<file path="src/rtl/mem_arbiter_pkg.sv">
// Shared defaults and FSM state encoding for the two-port memory arbiter.
package mem_arbiter_pkg;

  localparam int ADDR_W_DEF    = 6;
  localparam int DATA_W_DEF    = 8;
  localparam int MAX_BURST_DEF = 4;

  typedef enum logic [1:0] {
    IDLE   = 2'd0,
    SERVE0 = 2'd1,
    SERVE1 = 2'd2
  } state_e;

endpackage

</file>
<file path="src/rtl/mem_arbiter_rr_pick2.sv">
// Two-way pick: the current owner keeps the port until its burst cap is hit
// while the other side waits; otherwise ties go to the side not served last.
module rr_pick2
  import mem_arbiter_pkg::*;
#(
  parameter int MAX_BURST = MAX_BURST_DEF,
  parameter int CNT_W     = 3
) (
  input  logic             valid0,
  input  logic             valid1,
  input  state_e           owner,
  input  logic [CNT_W-1:0] beat_cnt,
  input  logic             last,
  output logic             gnt0,
  output logic             gnt1
);

  logic under_cap;
  logic hold0;
  logic hold1;

  always_comb begin
    under_cap = beat_cnt < CNT_W'(MAX_BURST);
    hold0     = (owner == SERVE0) && valid0 && (under_cap || !valid1);
    hold1     = (owner == SERVE1) && valid1 && (under_cap || !valid0);
    gnt0      = 1'b0;
    gnt1      = 1'b0;
    if (hold0) begin
      gnt0 = 1'b1;
    end else if (hold1) begin
      gnt1 = 1'b1;
    end else if (valid0 && valid1) begin
      gnt0 = last;
      gnt1 = !last;
    end else begin
      gnt0 = valid0;
      gnt1 = valid1;
    end
  end

endmodule

</file>
<file path="src/rtl/mem_arbiter.sv">
// Arbitrates two requesters onto a single-port synchronous memory with
// burst capping and a fixed one-cycle read response pipeline.
module mem_arbiter
  import mem_arbiter_pkg::*;
#(
  parameter int ADDR_W    = ADDR_W_DEF,
  parameter int DATA_W    = DATA_W_DEF,
  parameter int MAX_BURST = MAX_BURST_DEF
) (
  input  logic              clk,
  input  logic              rst_n,
  input  logic              req0_valid,
  input  logic              req0_we,
  input  logic [ADDR_W-1:0] req0_addr,
  input  logic [DATA_W-1:0] req0_wdata,
  output logic              req0_ready,
  output logic              rsp0_valid,
  output logic [DATA_W-1:0] rsp0_rdata,
  input  logic              req1_valid,
  input  logic              req1_we,
  input  logic [ADDR_W-1:0] req1_addr,
  input  logic [DATA_W-1:0] req1_wdata,
  output logic              req1_ready,
  output logic              rsp1_valid,
  output logic [DATA_W-1:0] rsp1_rdata,
  output logic              mem_ren_n,
  output logic              mem_wen_n,
  output logic [ADDR_W-1:0] mem_addr,
  output logic [DATA_W-1:0] mem_din,
  input  logic [DATA_W-1:0] mem_dout
);

  localparam int CNT_W = $clog2(MAX_BURST + 1);

  state_e           state_q, state_d;
  logic [CNT_W-1:0] beat_q, beat_d;
  logic             last_q, last_d;
  logic             rsp0_valid_q, rsp0_valid_d;
  logic             rsp1_valid_q, rsp1_valid_d;

  logic              gnt0, gnt1, gnt_any, owner_hit;
  logic              g_we;
  logic [ADDR_W-1:0] g_addr;
  logic [DATA_W-1:0] g_wdata;

  // Requests are masked during reset so no ready or memory strobe can escape.
  rr_pick2 #(
    .MAX_BURST (MAX_BURST),
    .CNT_W     (CNT_W)
  ) u_pick (
    .valid0   (req0_valid & rst_n),
    .valid1   (req1_valid & rst_n),
    .owner    (state_q),
    .beat_cnt (beat_q),
    .last     (last_q),
    .gnt0     (gnt0),
    .gnt1     (gnt1)
  );

  always_comb begin
    gnt_any   = gnt0 | gnt1;
    g_we      = gnt1 ? req1_we    : req0_we;
    g_addr    = gnt1 ? req1_addr  : req0_addr;
    g_wdata   = gnt1 ? req1_wdata : req0_wdata;
    owner_hit = ((state_q == SERVE0) && gnt0) || ((state_q == SERVE1) && gnt1);

    mem_ren_n = 1'b1;
    mem_wen_n = 1'b1;
    mem_addr  = '0;
    mem_din   = '0;
    if (gnt_any) begin
      mem_addr = g_addr;
      if (g_we) begin
        mem_wen_n = 1'b0;
        mem_din   = g_wdata;
      end else begin
        mem_ren_n = 1'b0;
      end
    end

    state_d = IDLE;
    beat_d  = '0;
    last_d  = last_q;
    if (gnt_any) begin
      state_d = gnt1 ? SERVE1 : SERVE0;
      last_d  = gnt1;
      beat_d  = (owner_hit && (beat_q < CNT_W'(MAX_BURST))) ? beat_q + 1'b1 : CNT_W'(1);
    end

    rsp0_valid_d = gnt0 & ~req0_we;
    rsp1_valid_d = gnt1 & ~req1_we;
  end

  always_ff @(posedge clk or negedge rst_n) begin
    if (!rst_n) begin
      state_q      <= IDLE;
      beat_q       <= '0;
      last_q       <= 1'b1;
      rsp0_valid_q <= 1'b0;
      rsp1_valid_q <= 1'b0;
    end else begin
      state_q      <= state_d;
      beat_q       <= beat_d;
      last_q       <= last_d;
      rsp0_valid_q <= rsp0_valid_d;
      rsp1_valid_q <= rsp1_valid_d;
    end
  end

  assign req0_ready = gnt0;
  assign req1_ready = gnt1;
  assign rsp0_valid = rsp0_valid_q;
  assign rsp1_valid = rsp1_valid_q;
  assign rsp0_rdata = rsp0_valid_q ? mem_dout : '0;
  assign rsp1_rdata = rsp1_valid_q ? mem_dout : '0;

endmodule

</file>
<file path="config.mk">
export PLATFORM = asap7
export DESIGN_NAME = mem_arbiter
export DESIGN_NICKNAME = d
export VERILOG_FILES = /design/src/rtl/mem_arbiter_pkg.sv /design/src/rtl/mem_arbiter_rr_pick2.sv /design/src/rtl/mem_arbiter.sv
export SDC_FILE = /design/constraint.sdc
export NUM_CORES = 1
export LEC_CHECK = 0
export BUFFER_PORTS_ARGS = -buffer_cell BUFx2_ASAP7_75t_R
export CAP_MARGIN = 20
export CORE_UTILIZATION = 25
export CORNER = BC
export CTS_CLUSTER_SIZE = 8
export DETAILED_ROUTE_END_ITERATION = 6
export PLACE_DENSITY = 0.67
export SYNTH_ARGS = -nofsm -noshare
export SYNTH_HDL_FRONTEND = slang
export SYNTH_SLANG_ARGS = --single-unit
</file>
<file path="constraint.sdc">
# times in ps, capacitances in fF
create_clock -name clk -period 255 [get_ports clk]
set_clock_uncertainty 10 [all_clocks]
set_input_delay 38.25 -clock clk [delete_from_list [all_inputs] [get_ports clk]]
set_output_delay 38.25 -clock clk [all_outputs]
set_load 2 [all_outputs]
</file>
<file path="asap7_excerpts/config.mk">
# Excerpt of asap7/config.mk
# The design's config.mk overrides what is set with ?=.
export DONT_USE_CELLS          = *x1p*_ASAP7* *xp*_ASAP7*
export DONT_USE_CELLS          += SDF* ICG*
export IO_PLACER_H             ?= M4
export IO_PLACER_V             ?= M5
export MIN_ROUTING_LAYER       ?= M2
export MIN_CLK_ROUTING_LAYER   ?= M4
export MAX_ROUTING_LAYER       ?= M7
</file>
<file path="asap7_excerpts/tech.lef">
# Excerpt of asap7/lef/asap7_tech_1x_201209.lef
LAYER M1
  TYPE ROUTING ;
  DIRECTION VERTICAL ;
  PITCH 0.036 ;
  WIDTH 0.018 ;
END M1
LAYER M2
  TYPE ROUTING ;
  DIRECTION HORIZONTAL ;
  WIDTH 0.018 ;
  PITCH 0.045 0.036 ;
END M2
LAYER M3
  TYPE ROUTING ;
  DIRECTION VERTICAL ;
  PITCH 0.036 ;
  WIDTH 0.018 ;
END M3
LAYER M4
  TYPE ROUTING ;
  DIRECTION HORIZONTAL ;
  PITCH 0.048 ;
  WIDTH 0.024 ;
END M4
LAYER M5
  TYPE ROUTING ;
  DIRECTION VERTICAL ;
  PITCH 0.048 ;
  WIDTH 0.024 ;
END M5
LAYER M6
  TYPE ROUTING ;
  DIRECTION HORIZONTAL ;
  PITCH 0.064 ;
  WIDTH 0.032 ;
END M6
LAYER M7
  TYPE ROUTING ;
  DIRECTION VERTICAL ;
  PITCH 0.064 ;
  WIDTH 0.032 ;
  TYPE ROUTING ;
  DIRECTION VERTICAL ;
END M7
# Excerpt of asap7/lef/asap7sc7p5t_28_R_1x_220121a.lef
SITE asap7sc7p5t
  CLASS CORE ;
  SIZE 0.054 BY 0.270 ;
END asap7sc7p5t
</file>
<file path="asap7_excerpts/setRC.tcl">
# Excerpt of asap7/setRC.tcl
# Resistance in kohm and capacitance in fF, per um of wire. Final timing uses extracted values instead.
set_layer_rc -layer M2 -resistance 4.62311E-02 -capacitance 1.84542E-01
set_layer_rc -layer M3 -resistance 3.63251E-02 -capacitance 1.53955E-01
set_layer_rc -layer M4 -resistance 2.03083E-02 -capacitance 1.89434E-01
set_layer_rc -layer M5 -resistance 1.93005E-02 -capacitance 1.71593E-01
set_layer_rc -layer M6 -resistance 1.18619E-02 -capacitance 1.76146E-01
set_layer_rc -layer M7 -resistance 1.25311E-02 -capacitance 1.47030E-01
set_wire_rc -signal -resistance 3.23151E-02 -capacitance 1.73323E-01
set_wire_rc -clock -resistance 5.13971E-02 -capacitance 1.44549E-01
</file>
<file path="asap7_excerpts/cells.lib">
/* Excerpt of the cell library that the flow read, with its values unchanged. It holds, for a
   selection of cell families, the type with the most total area after synthesis (run 1). Some cells
   of the worst setup path after layout (run 1) are included. Some of that path's arcs have their
   delay table, in full. Of an arc's conditions, only those that set its delay on the path are kept.
   Further tables are examples, with their first few index points only. All files have the units and
   conditions of the first. Other cells, attributes and tables are omitted. */
/* asap7/lib/NLDM/asap7sc7p5t_AO_RVT_FF_nldm_211120.lib.gz */
library (asap7sc7p5t_AO_RVT_FF_nldm_211120) {
  delay_model : table_lookup;
  capacitive_load_unit (1,ff);
  leakage_power_unit : "1pW";
  time_unit : "1ps";
  voltage_unit : "1V";
  nom_temperature : 0;
  nom_voltage : 0.77;
  operating_conditions (PVT_0P77V_0C) {
    process : 1;
    temperature : 0;
    voltage : 0.77;
  }
  lu_table_template (delay_template_7x7_x1) {
    variable_1 : input_net_transition;
    variable_2 : total_output_net_capacitance;
  }
  cell (AO21x1_ASAP7_75t_R) {
    area : 0.08748;
    leakage_power () {
      value : 82.0151;
    }
    pin (Y) {
      direction : output;
      function : "(A1 * A2) + (B)";
    }
    pin (A1) {
      direction : input;
      capacitance : 0.620008;
    }
    pin (A2) {
      direction : input;
      capacitance : 0.634173;
    }
    pin (B) {
      direction : input;
      capacitance : 0.634463;
    }
  }
  cell (AO22x2_ASAP7_75t_R) {
    area : 0.1458;
    pin (Y) {
      direction : output;
      function : "(A1 * A2) + (B1 * B2)";
      timing () {
        related_pin : "A2";
        timing_sense : positive_unate;
        timing_type : combinational;
        when : "(A1 * !B1 * B2)";
        cell_rise (delay_template_7x7_x1) {
          index_1 ("5, 10, 20, 40, 80, 160, 320");
          index_2 ("1.44, 2.88, 5.76, 11.52, 23.04, 46.08, 92.16");
          values ( \
            "16.7564, 19.4232, 23.9334, 32.0019, 47.4086, 77.8716, 138.653", \
            "18.1824, 20.844, 25.3519, 33.4227, 48.8281, 79.2962, 140.082", \
            "21.1131, 23.7665, 28.2686, 36.3386, 51.7552, 82.2294, 143.021", \
            "25.5306, 28.2361, 32.8134, 40.9472, 56.3906, 86.8592, 147.655", \
            "31.3514, 34.1456, 38.7635, 46.9414, 62.4963, 93.0298, 153.811", \
            "38.9073, 41.949, 46.724, 54.9631, 70.4291, 101.006, 162.124", \
            "48.3345, 51.7791, 56.9063, 65.4058, 80.8378, 111.4, 172.287" \
          );
        }
      }
    }
    pin (A1) {
      direction : input;
      capacitance : 0.572704;
    }
    pin (A2) {
      direction : input;
      capacitance : 0.622443;
    }
    pin (B1) {
      direction : input;
      capacitance : 0.609381;
    }
    pin (B2) {
      direction : input;
      capacitance : 0.648766;
    }
  }
}
/* asap7/lib/NLDM/asap7sc7p5t_INVBUF_RVT_FF_nldm_220122.lib.gz */
library (asap7sc7p5t_INVBUF_RVT_FF_nldm_211120) {
  lu_table_template (delay_template_7x7_x1) {
    variable_1 : input_net_transition;
    variable_2 : total_output_net_capacitance;
  }
  cell (BUFx6f_ASAP7_75t_R) {
    area : 0.1458;
    leakage_power () {
      value : 260.93;
    }
    pin (Y) {
      direction : output;
      function : "A";
    }
    pin (A) {
      direction : input;
      capacitance : 1.33316;
    }
  }
  cell (INVx1_ASAP7_75t_R) {
    area : 0.04374;
    leakage_power () {
      value : 32.6162;
    }
    pin (Y) {
      direction : output;
      function : "!A";
      timing () {
        related_pin : "A";
        timing_sense : negative_unate;
        timing_type : combinational;
        cell_rise (delay_template_7x7_x1) {
          index_1 ("5, 10, 20, 40, 80, 160, 320");
          index_2 ("0.72, 1.44, 2.88, 5.76, 11.52, 23.04, 46.08");
          values ( \
            "5.14806, 7.10554, 10.9386, 18.4988, 33.611, 63.8098, 124.057", \
            "6.61307, 8.77241, 12.5882, 20.1878, 35.2695, 65.3812, 125.717", \
            "8.68634, 11.5546, 16.0743, 23.6779, 38.7117, 68.7532, 129.057", \
            "11.5826, 15.3862, 21.4407, 30.6086, 45.8807, 76.0423, 136.01", \
            "15.5679, 20.7902, 28.861, 41.2033, 59.6935, 89.9615, 149.886", \
            "21.3729, 28.3053, 39.0587, 55.8996, 80.5968, 117.616, 178.899", \
            "30.1036, 39.2435, 53.6985, 75.924, 109.691, 159.007, 233.942" \
          );
        }
      }
    }
    pin (A) {
      direction : input;
      capacitance : 0.683716;
    }
  }
}
/* asap7/lib/NLDM/asap7sc7p5t_SIMPLE_RVT_FF_nldm_211120.lib.gz */
library (asap7sc7p5t_SIMPLE_RVT_FF_nldm_250407) {
  cell (AND3x1_ASAP7_75t_R) {
    area : 0.08748;
    cell_leakage_power : 64.4823;
    leakage_power () {
      value : 64.4823;
    }
    pin (Y) {
      direction : output;
      function : "(A * B * C)";
    }
    pin (A) {
      direction : input;
      capacitance : 0.653322;
    }
    pin (B) {
      direction : input;
      capacitance : 0.612447;
    }
    pin (C) {
      direction : input;
      capacitance : 0.645417;
    }
  }
}
/* asap7/lib/NLDM/asap7sc7p5t_SEQ_RVT_FF_nldm_220123.lib */
library (asap7sc7p5t_SEQ_RVT_FF_nldm_220123) {
  power_lut_template (passive_power_template_7x1) {
    variable_1 : input_transition_time;
  }
  cell (DFFASRHQNx1_ASAP7_75t_R) {
    area : 0.37908;
    leakage_power () {
      value : 190.671;
    }
    pin (QN) {
      direction : output;
      function : "IQN";
    }
    pin (CLK) {
      direction : input;
      capacitance : 0.503152;
      internal_power () {
        when : "(!D * !RESETN * !SETN * !QN)";
        rise_power (passive_power_template_7x1) {
          index_1 ("5, 10, 20");
          values ( \
            "0.3345, 0.32966, 0.324972" \
          );
        }
      }
    }
    pin (D) {
      direction : input;
      capacitance : 0.623429;
    }
    pin (RESETN) {
      direction : input;
      capacitance : 0.802909;
    }
    pin (SETN) {
      direction : input;
      capacitance : 1.16446;
    }
    ff (IQN,IQNN) {
      clear : "!SETN";
      clocked_on : "CLK";
      next_state : "!D";
      preset : "!RESETN";
    }
  }
}
</file>
Yosys cells after proc, flatten, opt, wreduce, memory -nomap -nowiden --
Index checks and enable logic that the tools add are counted.
Storage, ports and cells: output and inout bits 36, bits in registers 8, input bits 42, logic and storage cells 52
Cells by class: equality and inequality tests 2, add/sub/neg operators 1, reductions and logical operators 14, bitwise logic cells 7, magnitude comparators 1, multiplexer cells 22
Operators with widths (count):
- 8-bit 2-to-1 mux | 5
- 6-bit 2-to-1 mux | 2
- 1-bit 2-to-1 mux | 11
- 1-bit logical AND | 8
- 3-bit 2-to-1 mux | 2
- 1-bit bitwise AND | 4
- 2-bit 2-to-1 mux | 2
- 3-bit by 1-bit adder with 3-bit output, second input constant | 1
- 1-bit zero test | 3
- 1-bit logical OR | 3
- 3-bit < comparator, second input constant | 1
- 2-bit by 1-bit equality test with 1-bit output, second input constant | 1
- 2-bit equality test, second input constant | 1
- 1-bit NOT | 2
- 1-bit OR | 1

Longest topological paths before layout --
Gate-level depths: netlist (run 1).
depth in word-level cells 11, depth in mapped cells 9

Hierarchy --
Synthesis (run 1) repeated with hierarchy kept, for this count alone.
Second synthesis, totals: cell total of the unflattened synthesis 96, area total of the unflattened synthesis 10.920 um^2
Modules (own cells, without submodules):
- mem_arbiter | instances 1, cells an instance 84, area an instance 9.827 um^2
- rr_pick2 | instances 1, cells an instance 12, area an instance 1.094 um^2

Least setup slack after synthesis (run 1) --
No wires, ideal clock.
path type register -> output, start register state_q[0], end output port mem_din[6], path buffers 2, data arrival time 171.7 ps, cell stages (with the launch flop) 9, slack 35.0 ps, data required time 206.8 ps, cell sequence DFFASRHQNx1 NAND3x2 AO211x2 AO22x2 BUFx6f INVx8 BUFx12f AND3x1 AO21x2
On the way: cells in the longest elaborated chain, start to end 8
RTL lines:
- start, declared | line mem_arbiter.sv:35 | state_e state_q, state_d;
- start signal, assigned | line mem_arbiter.sv:102 | state_q <= state_d;
- 2-bit equality test | line mem_arbiter_rr_pick2.sv:25 | hold1 = (owner == SERVE1) && valid1 && (under_cap || !valid0);
- 1-bit logical AND (2 in a row) | line mem_arbiter_rr_pick2.sv:25
- 1-bit 2-to-1 mux | line mem_arbiter_rr_pick2.sv:30 | end else if (hold1) begin
- 1-bit 2-to-1 mux * | line mem_arbiter_rr_pick2.sv:28 | if (hold0) begin
- named net req1_ready | line mem_arbiter.sv:23 | output logic req1_ready,
- 8-bit 2-to-1 mux or 1-bit 2-to-1 mux (tied branches) | line mem_arbiter.sv:64, mem_arbiter.sv:62
- 8-bit 2-to-1 mux | line mem_arbiter.sv:73 | if (g_we) begin
- 8-bit 2-to-1 mux * | line mem_arbiter.sv:71 | if (gnt_any) begin
- end, declared | line mem_arbiter.sv:29 | output logic [DATA_W-1:0] mem_din,
The timed path passes the listed nets; every way through them passes the cells marked *.

Final worst setup path (run 1) --
start register state_q[0], end output port mem_din[4]
On the way: cells in the longest elaborated chain, start to end 8
RTL lines (line):
- 2-bit equality test | mem_arbiter_rr_pick2.sv:25
- 1-bit logical AND (2 in a row) | mem_arbiter_rr_pick2.sv:25
- 1-bit 2-to-1 mux | mem_arbiter_rr_pick2.sv:30
- 1-bit 2-to-1 mux | mem_arbiter_rr_pick2.sv:28
- 8-bit 2-to-1 mux or 1-bit 2-to-1 mux (tied branches) | mem_arbiter.sv:64, mem_arbiter.sv:62
- 8-bit 2-to-1 mux | mem_arbiter.sv:73
- 8-bit 2-to-1 mux * | mem_arbiter.sv:71
Mark *: on every way between the ends. The rest lies on a longest branch, timed or not.

Cells and area after synthesis (run 1), for the excerpt's cell types --
Cells by type:
- DFFASRHQNx1 | count 8, area 3.033 um^2
- AND3x1 | count 27, area 2.362 um^2
- AO21x1 | count 16, area 1.400 um^2
- INVx1 | count 9, area 0.394 um^2
- BUFx6f | count 2, area 0.292 um^2
- AO22x2 | count 1, area 0.146 um^2
- types not in the excerpt (18) | count 42, area 4.491 um^2
- total | count 105, area 12.116 um^2

Worst setup path after layout (run 1), arc by arc --
Loads are pin plus wire capacitance. Wire resistance can move a delay away from a plain table lookup.
Start of the path: path type register -> output, launch clock arrival 26.6 ps
Arc by arc:
- DFFASRHQNx1 | arc CLK to QN, edge in and out rise to fall, wire delay to the input 0.0 ps, slew at the input 10.0 ps, fanout 2, output load 4.00 fF, arc delay 51.8 ps, output arrival 78.4 ps
- INVx1 | arc A to Y, edge in and out fall to rise, wire delay to the input 0.5 ps, slew at the input 33.9 ps, fanout 1, output load 0.75 fF, arc delay 10.9 ps, output arrival 89.7 ps
- AND4x1 | arc A to Y, edge in and out rise to rise, wire delay to the input 0.0 ps, slew at the input 12.6 ps, fanout 2, output load 1.64 fF, arc delay 24.4 ps, output arrival 114.1 ps
- AO22x2 | arc A2 to Y, edge in and out rise to rise, wire delay to the input 0.2 ps, slew at the input 16.4 ps, fanout 7, output load 7.39 fF, arc delay 28.9 ps, output arrival 143.2 ps
- BUFx6f | arc A to Y, edge in and out rise to rise, wire delay to the input 1.4 ps, slew at the input 27.9 ps, fanout 1, output load 5.17 fF, arc delay 17.9 ps, output arrival 162.5 ps
- INVx8 | arc A to Y, edge in and out rise to fall, wire delay to the input 0.4 ps, slew at the input 9.4 ps, fanout 5, output load 5.88 fF, arc delay 5.7 ps, output arrival 168.6 ps
- AND3x1 | arc B to Y, edge in and out fall to fall, wire delay to the input 0.5 ps, slew at the input 7.0 ps, fanout 1, output load 0.79 fF, arc delay 11.7 ps, output arrival 180.8 ps
- AO21x1 | arc B to Y, edge in and out fall to fall, wire delay to the input 0.1 ps, slew at the input 6.9 ps, fanout 1, output load 0.98 fF, arc delay 16.2 ps, output arrival 197.0 ps
- BUFx3 | arc A to Y, edge in and out fall to fall, wire delay to the input 0.1 ps, slew at the input 8.4 ps, fanout 1, output load 2.41 fF, arc delay 14.2 ps, output arrival 211.3 ps
End of the path: data arrival time 211.7 ps, data required time 206.8 ps, slack -4.9 ps

==> out/results.tsv, run 1 <==
stage	metric	value	unit
die	Die Y-Extent	8.961	um
sta	minimum clock period	259.9	ps
die	Die Width	8.961	um
synth	XOR/XNOR share of the synthesized area	1.324	%
worst_setup_path	Crit Path Category	reg -> out	
detailed_routing	via/cell ratio	5.239	
clock_tree	clk root buf	BUFx2	
run_status	failing checks	negative setup slack	
synth	adder-cell share of the synthesized area	0	%
grt	GRT Util Overall	5.438	%
worst_setup_path	Worst setup EP type	primary output	
worst_setup_path	crit path max fanout	7	
job	max cap viols	0	
grt	number of global-route vias before repair	1296	
run_status	status	complete, but fails checks	
synth	syn avg cell area	0.1154	um^2
clock_tree	deepest clock path buffer count	2	
die	CORE AREA	46.66	um^2
die	Initial Util	25.97	%
power	leakage	0.01299	uW
synth	Synth top area share	25.03	%
synth	cells after synthesis	105	
final_layout	most frequent cells in the layout	BUFx2 (65), AND3x1 (27), BUFx3 (22)	
grt	pin count of the biggest net entering global routing	18	
synth	largest area contributor in the netlist	DFFASRHQNx1	
placement	GPL Wtd Cong	0.5291	
detailed_routing	DR iter-0 viols	25	
clock_tree	clock-pin slew on the worst setup and hold paths	10	ps
sta	Final WS setup	-4.920	ps
die	FP Rows	25	
detailed_routing	vias post-DR	1294	
worst_setup_path	crit path launch type	register	
die	die area	80.30	um^2
final_layout	commonest non-fill, non-tap cell in the layout	BUFx2	
clock_tree	H-tree depth reported by CTS	1	
synth	yosys warns	1	
clock_tree	CTS Hold Bufs	0	
synth	Cell variety after synth	24	
clock_tree	CTS Buf Count	3	
die	boundary pin count	78	
grt	first-pass GRT wire length	558	um
grt	total grt overflow	0	
final_layout	Area Growth Syn to Fin	68.95	%
sta	RSZ-0062 raised after global routing	true	
synth	Synth area leaders	DFFASRHQNx1 (25%), AND3x1 (19%), AND2x2 (14%)	
placement	IO Port Bufs	77	
worst_hold_path	Tightest Hold Check Type	in -> async	
synth	largest family of logic cells by synthesized area	simple AND/OR/NAND/NOR gates	
sta	worst-margin pin slew	48.05	ps
power	PwrDens	8173	nW/um^2
clock_tree	clock latency on the worst-skew pair	27	ps
clock_tree	CTS tree	done	
final_layout	diodes inserted	0	
sta	Tcrit/Tclk final	101.9	%
sta	Fin. Hold Viols	0	
detailed_routing	Total Wirelength	369	um
synth	simple-gate share of the synthesized area	43.44	%
final_layout	Nets	241	
detailed_routing	wire per inst	1.494	um
sta	Max Freq	3.847	GHz
synth	#FFs+latches synth	8	
detailed_routing	residual DRC count	0	
placement	post-DP HPWL	318.1	um
worst_setup_path	CP required	207	ps
detailed_routing	drt first pass iters	3	
synth	register area share after synthesis	25.03	%
sta	final hold slack	14.95	ps
sta	final slew viol count	0	
detailed_routing	post-route ant nets	0	
final_layout	Util after Layout	43.88	%
synth	post-synthesis compound-gate area fraction	18.29	%
clock_tree	Clock Sinks	8	
final_layout	share of cells above drive strength 1	60.41	%
sta	Relative slew margins	84.99	%
power	worst vdd ir	1.414	mV
synth	mapped cell area	12.12	um^2
worst_setup_path	CP arrival	212	ps
sta	final setup fails	14	
-- stage by stage --
| step | TNS [ps] | instances | area, um^2 | power [uW] | setup WS (ps) |
|---|---|---|---|---|---|
| 6_report | -53.73 | 247 | 20.47 | 167.3 | -4.920 |
| 4_1_cts | -32.66 | 242 | 19.67 | 161.2 | -5.609 |
| 3_5_place_dp | 0 | 235 | 18.90 | 125.1 | 7.038 |
| 3_3_place_gp | 0 | 235 | 18.90 | 125.0 | 7.845 |
| 5_1_grt | -151.1 | 247 | 20.47 | 174.0 | -12.79 |
| 2_1_floorplan | 0 | 112 | 12.42 | 94.86 | 35.05 |
-- synth_stat cells --
cell	count
AND3x1	27
AND2x2	19
AO21x1	16
INVx1	9
DFFASRHQNx1	8
BUFx2	3
NAND2x1	3
AND4x1	2
AOI21x1	2
BUFx6f	2
AO211x2	1
AO21x2	1
AO22x2	1
BUFx12f	1
BUFx3	1
INVx8	1
NAND3x2	1
NOR2x1	1
NOR2x2	1
NOR3x1	1
OA21x2	1
OR3x1	1
TIEHIx1	1
XOR2x2	1
-- cell families (layout without fill, tap and decap cells) --
kind of cell | after synthesis | in the layout
AND/OR/NAND/NOR | 56 | 56
AO/OA/AOI/OAI | 22 | 22
buffers and inverters | 17 | 102
flip-flops | 8 | 8
other | 1 | 8
XOR/XNOR | 1 | 1
-- power breakdown --
part | switching [uW] | internal, uW
clock | 14.1 | 15.7
combinational | 44.7 | 53.3
sequential | 3.00 | 36.5
-- state kept, by name, summed over array words and instances (netlist names) --
register / count
rsp1_valid: 1
state_q: 2
rsp0_valid: 1
last_q: 1
beat_q: 3
-- timing repair --
item / CTS / global route
endpoints found under the setup margin: 16 / 16
gates cloned: 0 / 1
pin swaps: 7 / 12
setup buffers: 4 / 4
gates resized for setup: 6 / 10
-- layout make-up --
class / count / area [um^2]
sequential: 8 / 3.033
timing repair inverter: 1 / 0.08748
timing repair buffer: 88 / 7.144
tap: 50 / 1.458
multi-input combinational: 79 / 7.640
fill: 271 / 26.19
tie: 8 / 0.3499
inverter: 10 / 0.5395
clock buffer: 3 / 0.2187
-- critical path, cell delays in order (launching register included) --
cell and delay [ps]:
DFFASRHQNx1 52, INVx1 11, AND4x1 24, AO22x2 29
BUFx6f 18, INVx8 6, AND3x1 12, AO21x1 16
BUFx3 14
-- per-layer routing --
| metal | vias up | GRT usage [%] | routed length (um) |
|---|---|---|---|
| M1 | 530 | - | - |
| M2 | 619 | 9.906 | 118 |
| M3 | 104 | 9.806 | 158 |
| M4 | 41 | 3.620 | 54 |
| M5 | 0 | 3.681 | 37 |
| M6 | 0 | 0 | 0 |
| M7 | - | 0 | 0 |
-- path summary, 6_finish.rpt --
kind                            start          to  slack, ps  cells past startpoint
min in group clk              req1_we  rsp1_valid         22                      2
min reg2reg                 beat_q[2]   beat_q[1]         35                      1
max                        state_q[0]  mem_din[4]         -5                      8
min                             rst_n  rsp1_valid         15                      2
max in group asynchronous       rst_n      last_q        197                      2
max reg2reg                state_q[0]      last_q         57                      8
Power figures use the tool's default switching activity.
==> run 2: changes to the inputs <==
--- a/config.mk
+++ b/config.mk
@@ -11,7 +11,10 @@
 export CORNER = BC
 export CTS_CLUSTER_SIZE = 8
 export DETAILED_ROUTE_END_ITERATION = 6
-export PLACE_DENSITY = 0.67
+export PLACE_DENSITY = 0.69
+export SKIP_CTS_REPAIR_TIMING = 1
 export SYNTH_ARGS = -nofsm -noshare
 export SYNTH_HDL_FRONTEND = slang
+export SYNTH_HIERARCHICAL = 1
+export SYNTH_MINIMUM_KEEP_SIZE = 0
 export SYNTH_SLANG_ARGS = --single-unit
==> run 2 against run 1 <==
Sequential share of layout area rose by 0.99 points. Synthesized area fell by 10%. Largest cell class unchanged. Final area fell by 6.3%. Total power fell by 12%. Flip-flop and latch count did not move. Combinational power fell by 21%. Via count fell by 6.7%. Count of clock-buffer cells in the layout did not move. The flow still finishes with violations (negative setup slack). Die area fell by 8.0%. Non-clock buffer count fell by 4. Register-to-register slack got worse by 13 ps. Global-route usage rose by 0.23 points.
==> out/results.tsv, run 2 <==
stage	metric	value	unit	change
power	leakage	0.01160	uW	was 0.01299 uW
worst_setup_path	R2R cell count	8		unchanged
detailed_routing	via/cell ratio	5.136		was 5.239
grt	GRT Util Overall	5.668	%	was 5.438%
detailed_routing	residual DRC count	0		unchanged
grt	global route hottest layer	M2		unchanged
sta	final setup fails	15		was 14
worst_setup_path	Crit Path Category	reg -> out		unchanged
final_layout	Nets	231		was 241
detailed_routing	wire per inst	1.481	um	was 1.494 um
detailed_routing	vias post-DR	1207		was 1294
run_status	status	complete, but fails checks		unchanged
final_layout	diodes inserted	0		unchanged
die	Initial Util	25.69	%	was 25.97%
worst_setup_path	Worst setup EP type	primary output		unchanged
sta	worst-margin pin slew	41.36	ps	was 48.05 ps
clock_tree	CTS Buf Count	3		unchanged
detailed_routing	M4 routed wirelength	79	um	was 54 um
grt	total grt overflow	0		unchanged
worst_setup_path	Critical Path Sink	mem_din[3]		was mem_din[4]
sta	Max Freq	3.689	GHz	was 3.847 GHz
final_layout	max reg flops	3		unchanged
sta	Final WS setup	-16.08	ps	was -4.920 ps
synth	cells after synthesis	95		was 105
placement	GPL Wtd Cong	0.5405		was 0.5291
grt	M4 GRT Util	6.967	%	was 3.620%
die	die area	73.87	um^2	was 80.30 um^2
synth	mapped cell area	10.88	um^2	was 12.12 um^2
sta	RSZ-0062 raised after global routing	true		unchanged
placement	Post-Place Setup Slack	8.437	ps	was 7.038 ps
clock_tree	deepest clock path buffer count	2		unchanged
grt	number of global-route vias before repair	1132		was 1296
final_layout	commonest non-fill, non-tap cell in the layout	BUFx2		unchanged
clock_tree	clock latency on the worst-skew pair	27	ps	about the same
clock_tree	clock-pin slew on the worst setup and hold paths	11	ps	was 10 ps
detailed_routing	M3 wire length	142	um	was 158 um
run_status	failing checks	negative setup slack		unchanged
grt	pin count of the biggest net entering global routing	20		was 18
job	max cap viols	0		unchanged
power	Design Power	146.4	uW	was 167.3 uW
die	CORE AREA	42.34	um^2	was 46.66 um^2
final_layout	Top reg by flops	beat_q		unchanged
clock_tree	H-tree depth reported by CTS	1		unchanged
power	PwrDens	7631	nW/um^2	was 8173 nW/um^2
final_layout	Largest regs	beat_q (3), state_q (2)		unchanged
final_layout	share of cells above drive strength 1	73.26	%	was 60.41%
worst_hold_path	Tightest Hold Check Type	in -> async		unchanged
synth	yosys warns	33		was 1
sta	final slew viol count	0		unchanged
worst_setup_path	CP arrival	223	ps	was 212 ps
clock_tree	clk root buf	BUFx2		unchanged
power	worst vdd ir	1.715	mV	was 1.414 mV
sta	Tcrit/Tclk final	106.3	%	was 101.9%
die	boundary pin count	78		unchanged
die	Die Y-Extent	8.595	um	was 8.961 um
grt	GRT M3 Usage	9.536	%	was 9.806%
worst_setup_path	CP Launch Point	beat_q[2]		was state_q[0]
worst_setup_path	crit path max fanout	18		was 7
clock_tree	Clock Sinks	8		unchanged
detailed_routing	Total Wirelength	348	um	was 369 um
die	Die Width	8.595	um	was 8.961 um
detailed_routing	post-route ant nets	0		unchanged
worst_setup_path	crit path launch type	register		unchanged
worst_setup_path	CP required	207	ps	about the same
grt	first-pass GRT wire length	535	um	was 558 um
die	FP Rows	24		was 25
grt	GR Layer Usage M2	10.45	%	was 9.906%
detailed_routing	M2 Routed Length	120	um	was 118 um
placement	IO Port Bufs	77		unchanged
clock_tree	CTS tree	done		unchanged
worst_setup_path	Worst R2R Setup Slack	44	ps	was 57 ps
synth	syn avg cell area	0.1145	um^2	was 0.1154 um^2
sta	minimum clock period	271.1	ps	was 259.9 ps
sta	Relative slew margins	87.07	%	was 84.99%
detailed_routing	DR iter-0 viols	19		was 25
placement	post-DP HPWL	299.5	um	was 318.1 um
detailed_routing	drt first pass iters	4		was 3
worst_setup_path	FF-to-FF Start	beat_q[2]		was state_q[0]
final_layout	Area Growth Syn to Fin	76.40	%	was 68.95%
sta	Fin. Hold Viols	0		unchanged
final_layout	most frequent cells in the layout	BUFx2 (75), AND2x2 (36), INVx1 (10)		was BUFx2 (65), AND3x1 (27), BUFx3 (22)
worst_setup_path	R2R Path End	beat_q[0]		was last_q
run 2: area by class of cell:
| class | instances | area [um^2] |
|---|---|---|
| sequential | 8 | 3.033 |
| tie | 8 | 0.3499 |
| fill | 236 | 23.15 |
| timing repair buffer | 84 | 6.474 |
| tap | 48 | 1.400 |
| multi-input combinational | 71 | 7.086 |
| inverter | 13 | 0.6269 |
| clock buffer | 3 | 0.2187 |
run 2: power by group:
| group | total (uW) | internal [uW] | switching [uW] |
|---|---|---|---|
| logic | 77.8 | 44.1 | 33.6 |
| registers | 37.5 | 35.6 | 1.99 |
| clock network | 31.1 | 15.7 | 15.4 |
run 2: critical path: stages, from the launching register on:
cell,delay (ps)
DFFASRHQNx1,49
INVx2,12
INVx1,8
AO21x1,14
AOI211x1,23
BUFx6f,25
AND2x2,18
AO21x1,16
AND2x2,14
BUFx2,15
run 2: worst min path at each step:
| stage | from | endpoint | slack (ps) | depth (start not counted) |
|---|---|---|---|---|
| finish | rst_n | state_q[0] | 8 | 2 |
| global route | rst_n | state_q[0] | 7 | 2 |
| CTS | rst_n | state_q[0] | 8 | 2 |
| detailed placement | last_q | last_q | 30 | 1 |
| global placement | last_q | last_q | 29 | 1 |
| floorplan | rst_n | last_q | 2 | 0 |
run 2: per-stage QoR:
stage	TNS, ps	cell area (um^2)	hold slack, ps	std cells	util [%]
2_1_floorplan	0	11.18	2.458	102	-
3_3_place_gp	0	18.39	29.47	229	43.42
3_5_place_dp	0	18.39	30.14	229	43.42
4_1_cts	-248.6	18.60	7.633	232	43.94
5_1_grt	-278.5	19.19	6.964	235	45.32
6_report	-182.1	19.19	7.652	235	45.32
run 2: metal layers:
metal,share of wire (%),vias to the layer above
M7,0,-
M6,0,0
M5,1.7,0
M4,23,13
M3,41,103
M2,34,604
M1,-,487
==> run 3: changes to the inputs <==
--- a/config.mk
+++ b/config.mk
@@ -12,6 +12,8 @@
 export CTS_CLUSTER_SIZE = 8
 export DETAILED_ROUTE_END_ITERATION = 6
 export PLACE_DENSITY = 0.69
+export REMOVE_ABC_BUFFERS = 1
+export SETUP_SLACK_MARGIN = 20.0
 export SKIP_CTS_REPAIR_TIMING = 1
 export SYNTH_ARGS = -nofsm -noshare
 export SYNTH_HDL_FRONTEND = slang
==> run 3 against run 2 <==
The run still ends with negative setup slack unresolved. Sequential power increased by 1%. Global-route usage about the same. Register-to-register slack lost 4 ps. Non-clock buffer count is the same. Critical path depth unchanged. Die area is the same. Flip-flop and latch count unchanged. Via count is 6.1% lower. First-iteration DRC count is 63% lower. Total power grew 0.39%. Critical endpoint is now mem_din[1]. Largest cell class unchanged.
==> out/results.tsv, run 3 (synthesis gave the netlist of run 2 again) <==
stage	metric	value	unit	change
detailed_routing	post-route ant nets	0		unchanged
sta	Max Freq	3.748	GHz	was 3.689 GHz
sta	final slew viol count	0		unchanged
job	max cap viols	0		unchanged
worst_setup_path	FF-to-FF Start	beat_q[2]		unchanged
grt	M4 GRT Util	6.199	%	was 6.967%
die	Die Y-Extent	8.595	um	unchanged
placement	IO Port Bufs	77		unchanged
placement	GPL Wtd Cong	0.5511		was 0.5405
detailed_routing	via/cell ratio	4.821		was 5.136
power	PwrDens	7620	nW/um^2	was 7631 nW/um^2
detailed_routing	vias post-DR	1133		was 1207
sta	worst-margin pin slew	40.14	ps	was 41.36 ps
die	CORE AREA	42.34	um^2	unchanged
sta	final hold slack	8.384	ps	was 7.652 ps
sta	RSZ-0062 raised after global routing	true		unchanged
die	Die Width	8.595	um	unchanged
sta	Final WS setup	-11.84	ps	was -16.08 ps
final_layout	Area Growth Syn to Fin	77.34	%	was 76.40%
worst_setup_path	crit path launch type	register		unchanged
die	Initial Util	25.69	%	unchanged
grt	number of global-route vias before repair	1077		was 1132
clock_tree	clock latency on the worst-skew pair	27	ps	about the same
placement	DP Area	18.39	um^2	unchanged
worst_setup_path	CP Launch Point	beat_q[2]		unchanged
die	FP Rows	24		unchanged
grt	first-pass GRT wire length	531	um	was 535 um
sta	Setup Total Neg Slack	-118.2	ps	was -182.1 ps
final_layout	Largest regs	beat_q (3), state_q (2)		unchanged
clock_tree	CTS tree	done		unchanged
final_layout	post-route cell area	19.29	um^2	was 19.19 um^2
grt	global route hottest layer	M2		unchanged
run_status	failing checks	negative setup slack		unchanged
clock_tree	clk root buf	BUFx2		unchanged
clock_tree	Clock Sinks	8		unchanged
grt	GRT Util Overall	5.664	%	was 5.668%
detailed_routing	wire per inst	1.434	um	was 1.481 um
power	worst vdd ir	1.220	mV	was 1.715 mV
worst_hold_path	Tightest Hold Check Type	in -> async		unchanged
die	die area	73.87	um^2	unchanged
grt	total grt overflow	0		unchanged
worst_setup_path	Worst setup EP type	primary output		unchanged
clock_tree	CTS Buf Count	3		unchanged
placement	post-DP HPWL	293.1	um	was 299.5 um
sta	Tcrit/Tclk final	104.6	%	was 106.3%
sta	Relative slew margins	87.46	%	was 87.07%
grt	GRT M3 Usage	8.228	%	was 9.536%
die	boundary pin count	78		unchanged
final_layout	most frequent cells in the layout	BUFx2 (72), AND2x2 (36), BUFx3 (12)		was BUFx2 (75), AND2x2 (36), INVx1 (10)
sta	final setup fails	14		was 15
power	leakage	0.01177	uW	was 0.01160 uW
worst_setup_path	CP arrival	219	ps	was 223 ps
grt	GR Layer Usage M2	11.88	%	was 10.45%
final_layout	Util after Layout	45.56	%	was 45.32%
final_layout	Top reg by flops	beat_q		unchanged
power	Design Power	147.0	uW	was 146.4 uW
final_layout	share of cells above drive strength 1	75.40	%	was 73.26%
worst_setup_path	crit path max fanout	15		was 18
sta	minimum clock period	266.8	ps	was 271.1 ps
run_status	status	complete, but fails checks		unchanged
detailed_routing	drt first pass iters	3		was 4
final_layout	diodes inserted	0		unchanged
detailed_routing	residual DRC count	0		unchanged
detailed_routing	Total Wirelength	337	um	was 348 um
clock_tree	deepest clock path buffer count	2		unchanged
clock_tree	clock-pin slew on the worst setup and hold paths	11	ps	about the same
final_layout	max reg flops	3		unchanged
worst_setup_path	CP required	207	ps	about the same
clock_tree	H-tree depth reported by CTS	1		unchanged
worst_setup_path	Crit Path Category	reg -> out		unchanged
detailed_routing	DR iter-0 viols	7		was 19
sta	Fin. Hold Viols	0		unchanged
final_layout	commonest non-fill, non-tap cell in the layout	BUFx2		unchanged
grt	pin count of the biggest net entering global routing	20		unchanged
final_layout	Nets	231		unchanged
## run 3: cell types whose count changed in the layout (fill, tap and decap cells not counted)
cell	change
INVx2	+2
AO22x2	+2
INVx1	-2
BUFx3	+3
AO22x1	-2
BUFx2	-3
## run 3: worst paths after layout
kind	endpoint	slack, ps	cells after the start
max	mem_din[1]	-12	9
min	state_q[1]	8	2
max in group asynchronous	last_q	207	2
max reg2reg	beat_q[0]	41	9
min in group clk	rsp1_valid	10	2
min reg2reg	last_q	32	1
## run 3: stage by stage
| stage | setup slack (ps) | instances |
|---|---|---|
| floorplan | -31.39 | 99 |
| global placement | 8.559 | 229 |
| detailed placement | 8.467 | 229 |
| CTS | -20.50 | 232 |
| global route | -21.32 | 235 |
| finish | -11.84 | 235 |
## run 3: final cells by class
type                            instances  area (um^2)
Multi-Input combinational cell         71        7.115
Clock buffer                            3       0.2187
Fill cell                             225        23.05
Timing Repair Buffer                   84        6.517
Tie cell                                8       0.3499
Tap cell                               48        1.400
Sequential cell                         8        3.033
Inverter                               13       0.6561
## run 3: power breakdown
group          internal (uW)  total [uW]  switching, uW
Combinational           45.0        78.6           33.5
Clock                   15.7        30.6           14.8
Sequential              35.6        37.9           2.30
Total                   96.3         147           50.6
## run 3: metal layers
| metal | vias up | wire length (um) |
|---|---|---|
| M1 | 487 | - |
| M2 | 528 | 134 |
| M3 | 108 | 116 |
| M4 | 10 | 79 |
| M5 | 0 | 7 |
| M6 | 0 | 0 |
| M7 | - | 0 |
## run 3: critical path: stages, from the launching register on
cell and delay, ps:
DFFASRHQNx1 48, INVx2 12, INVx1 8, AO21x1 14
AOI211x1 24, BUFx6f 24, AND2x2 17, AO21x1 15
AND2x2 14, BUFx2 15
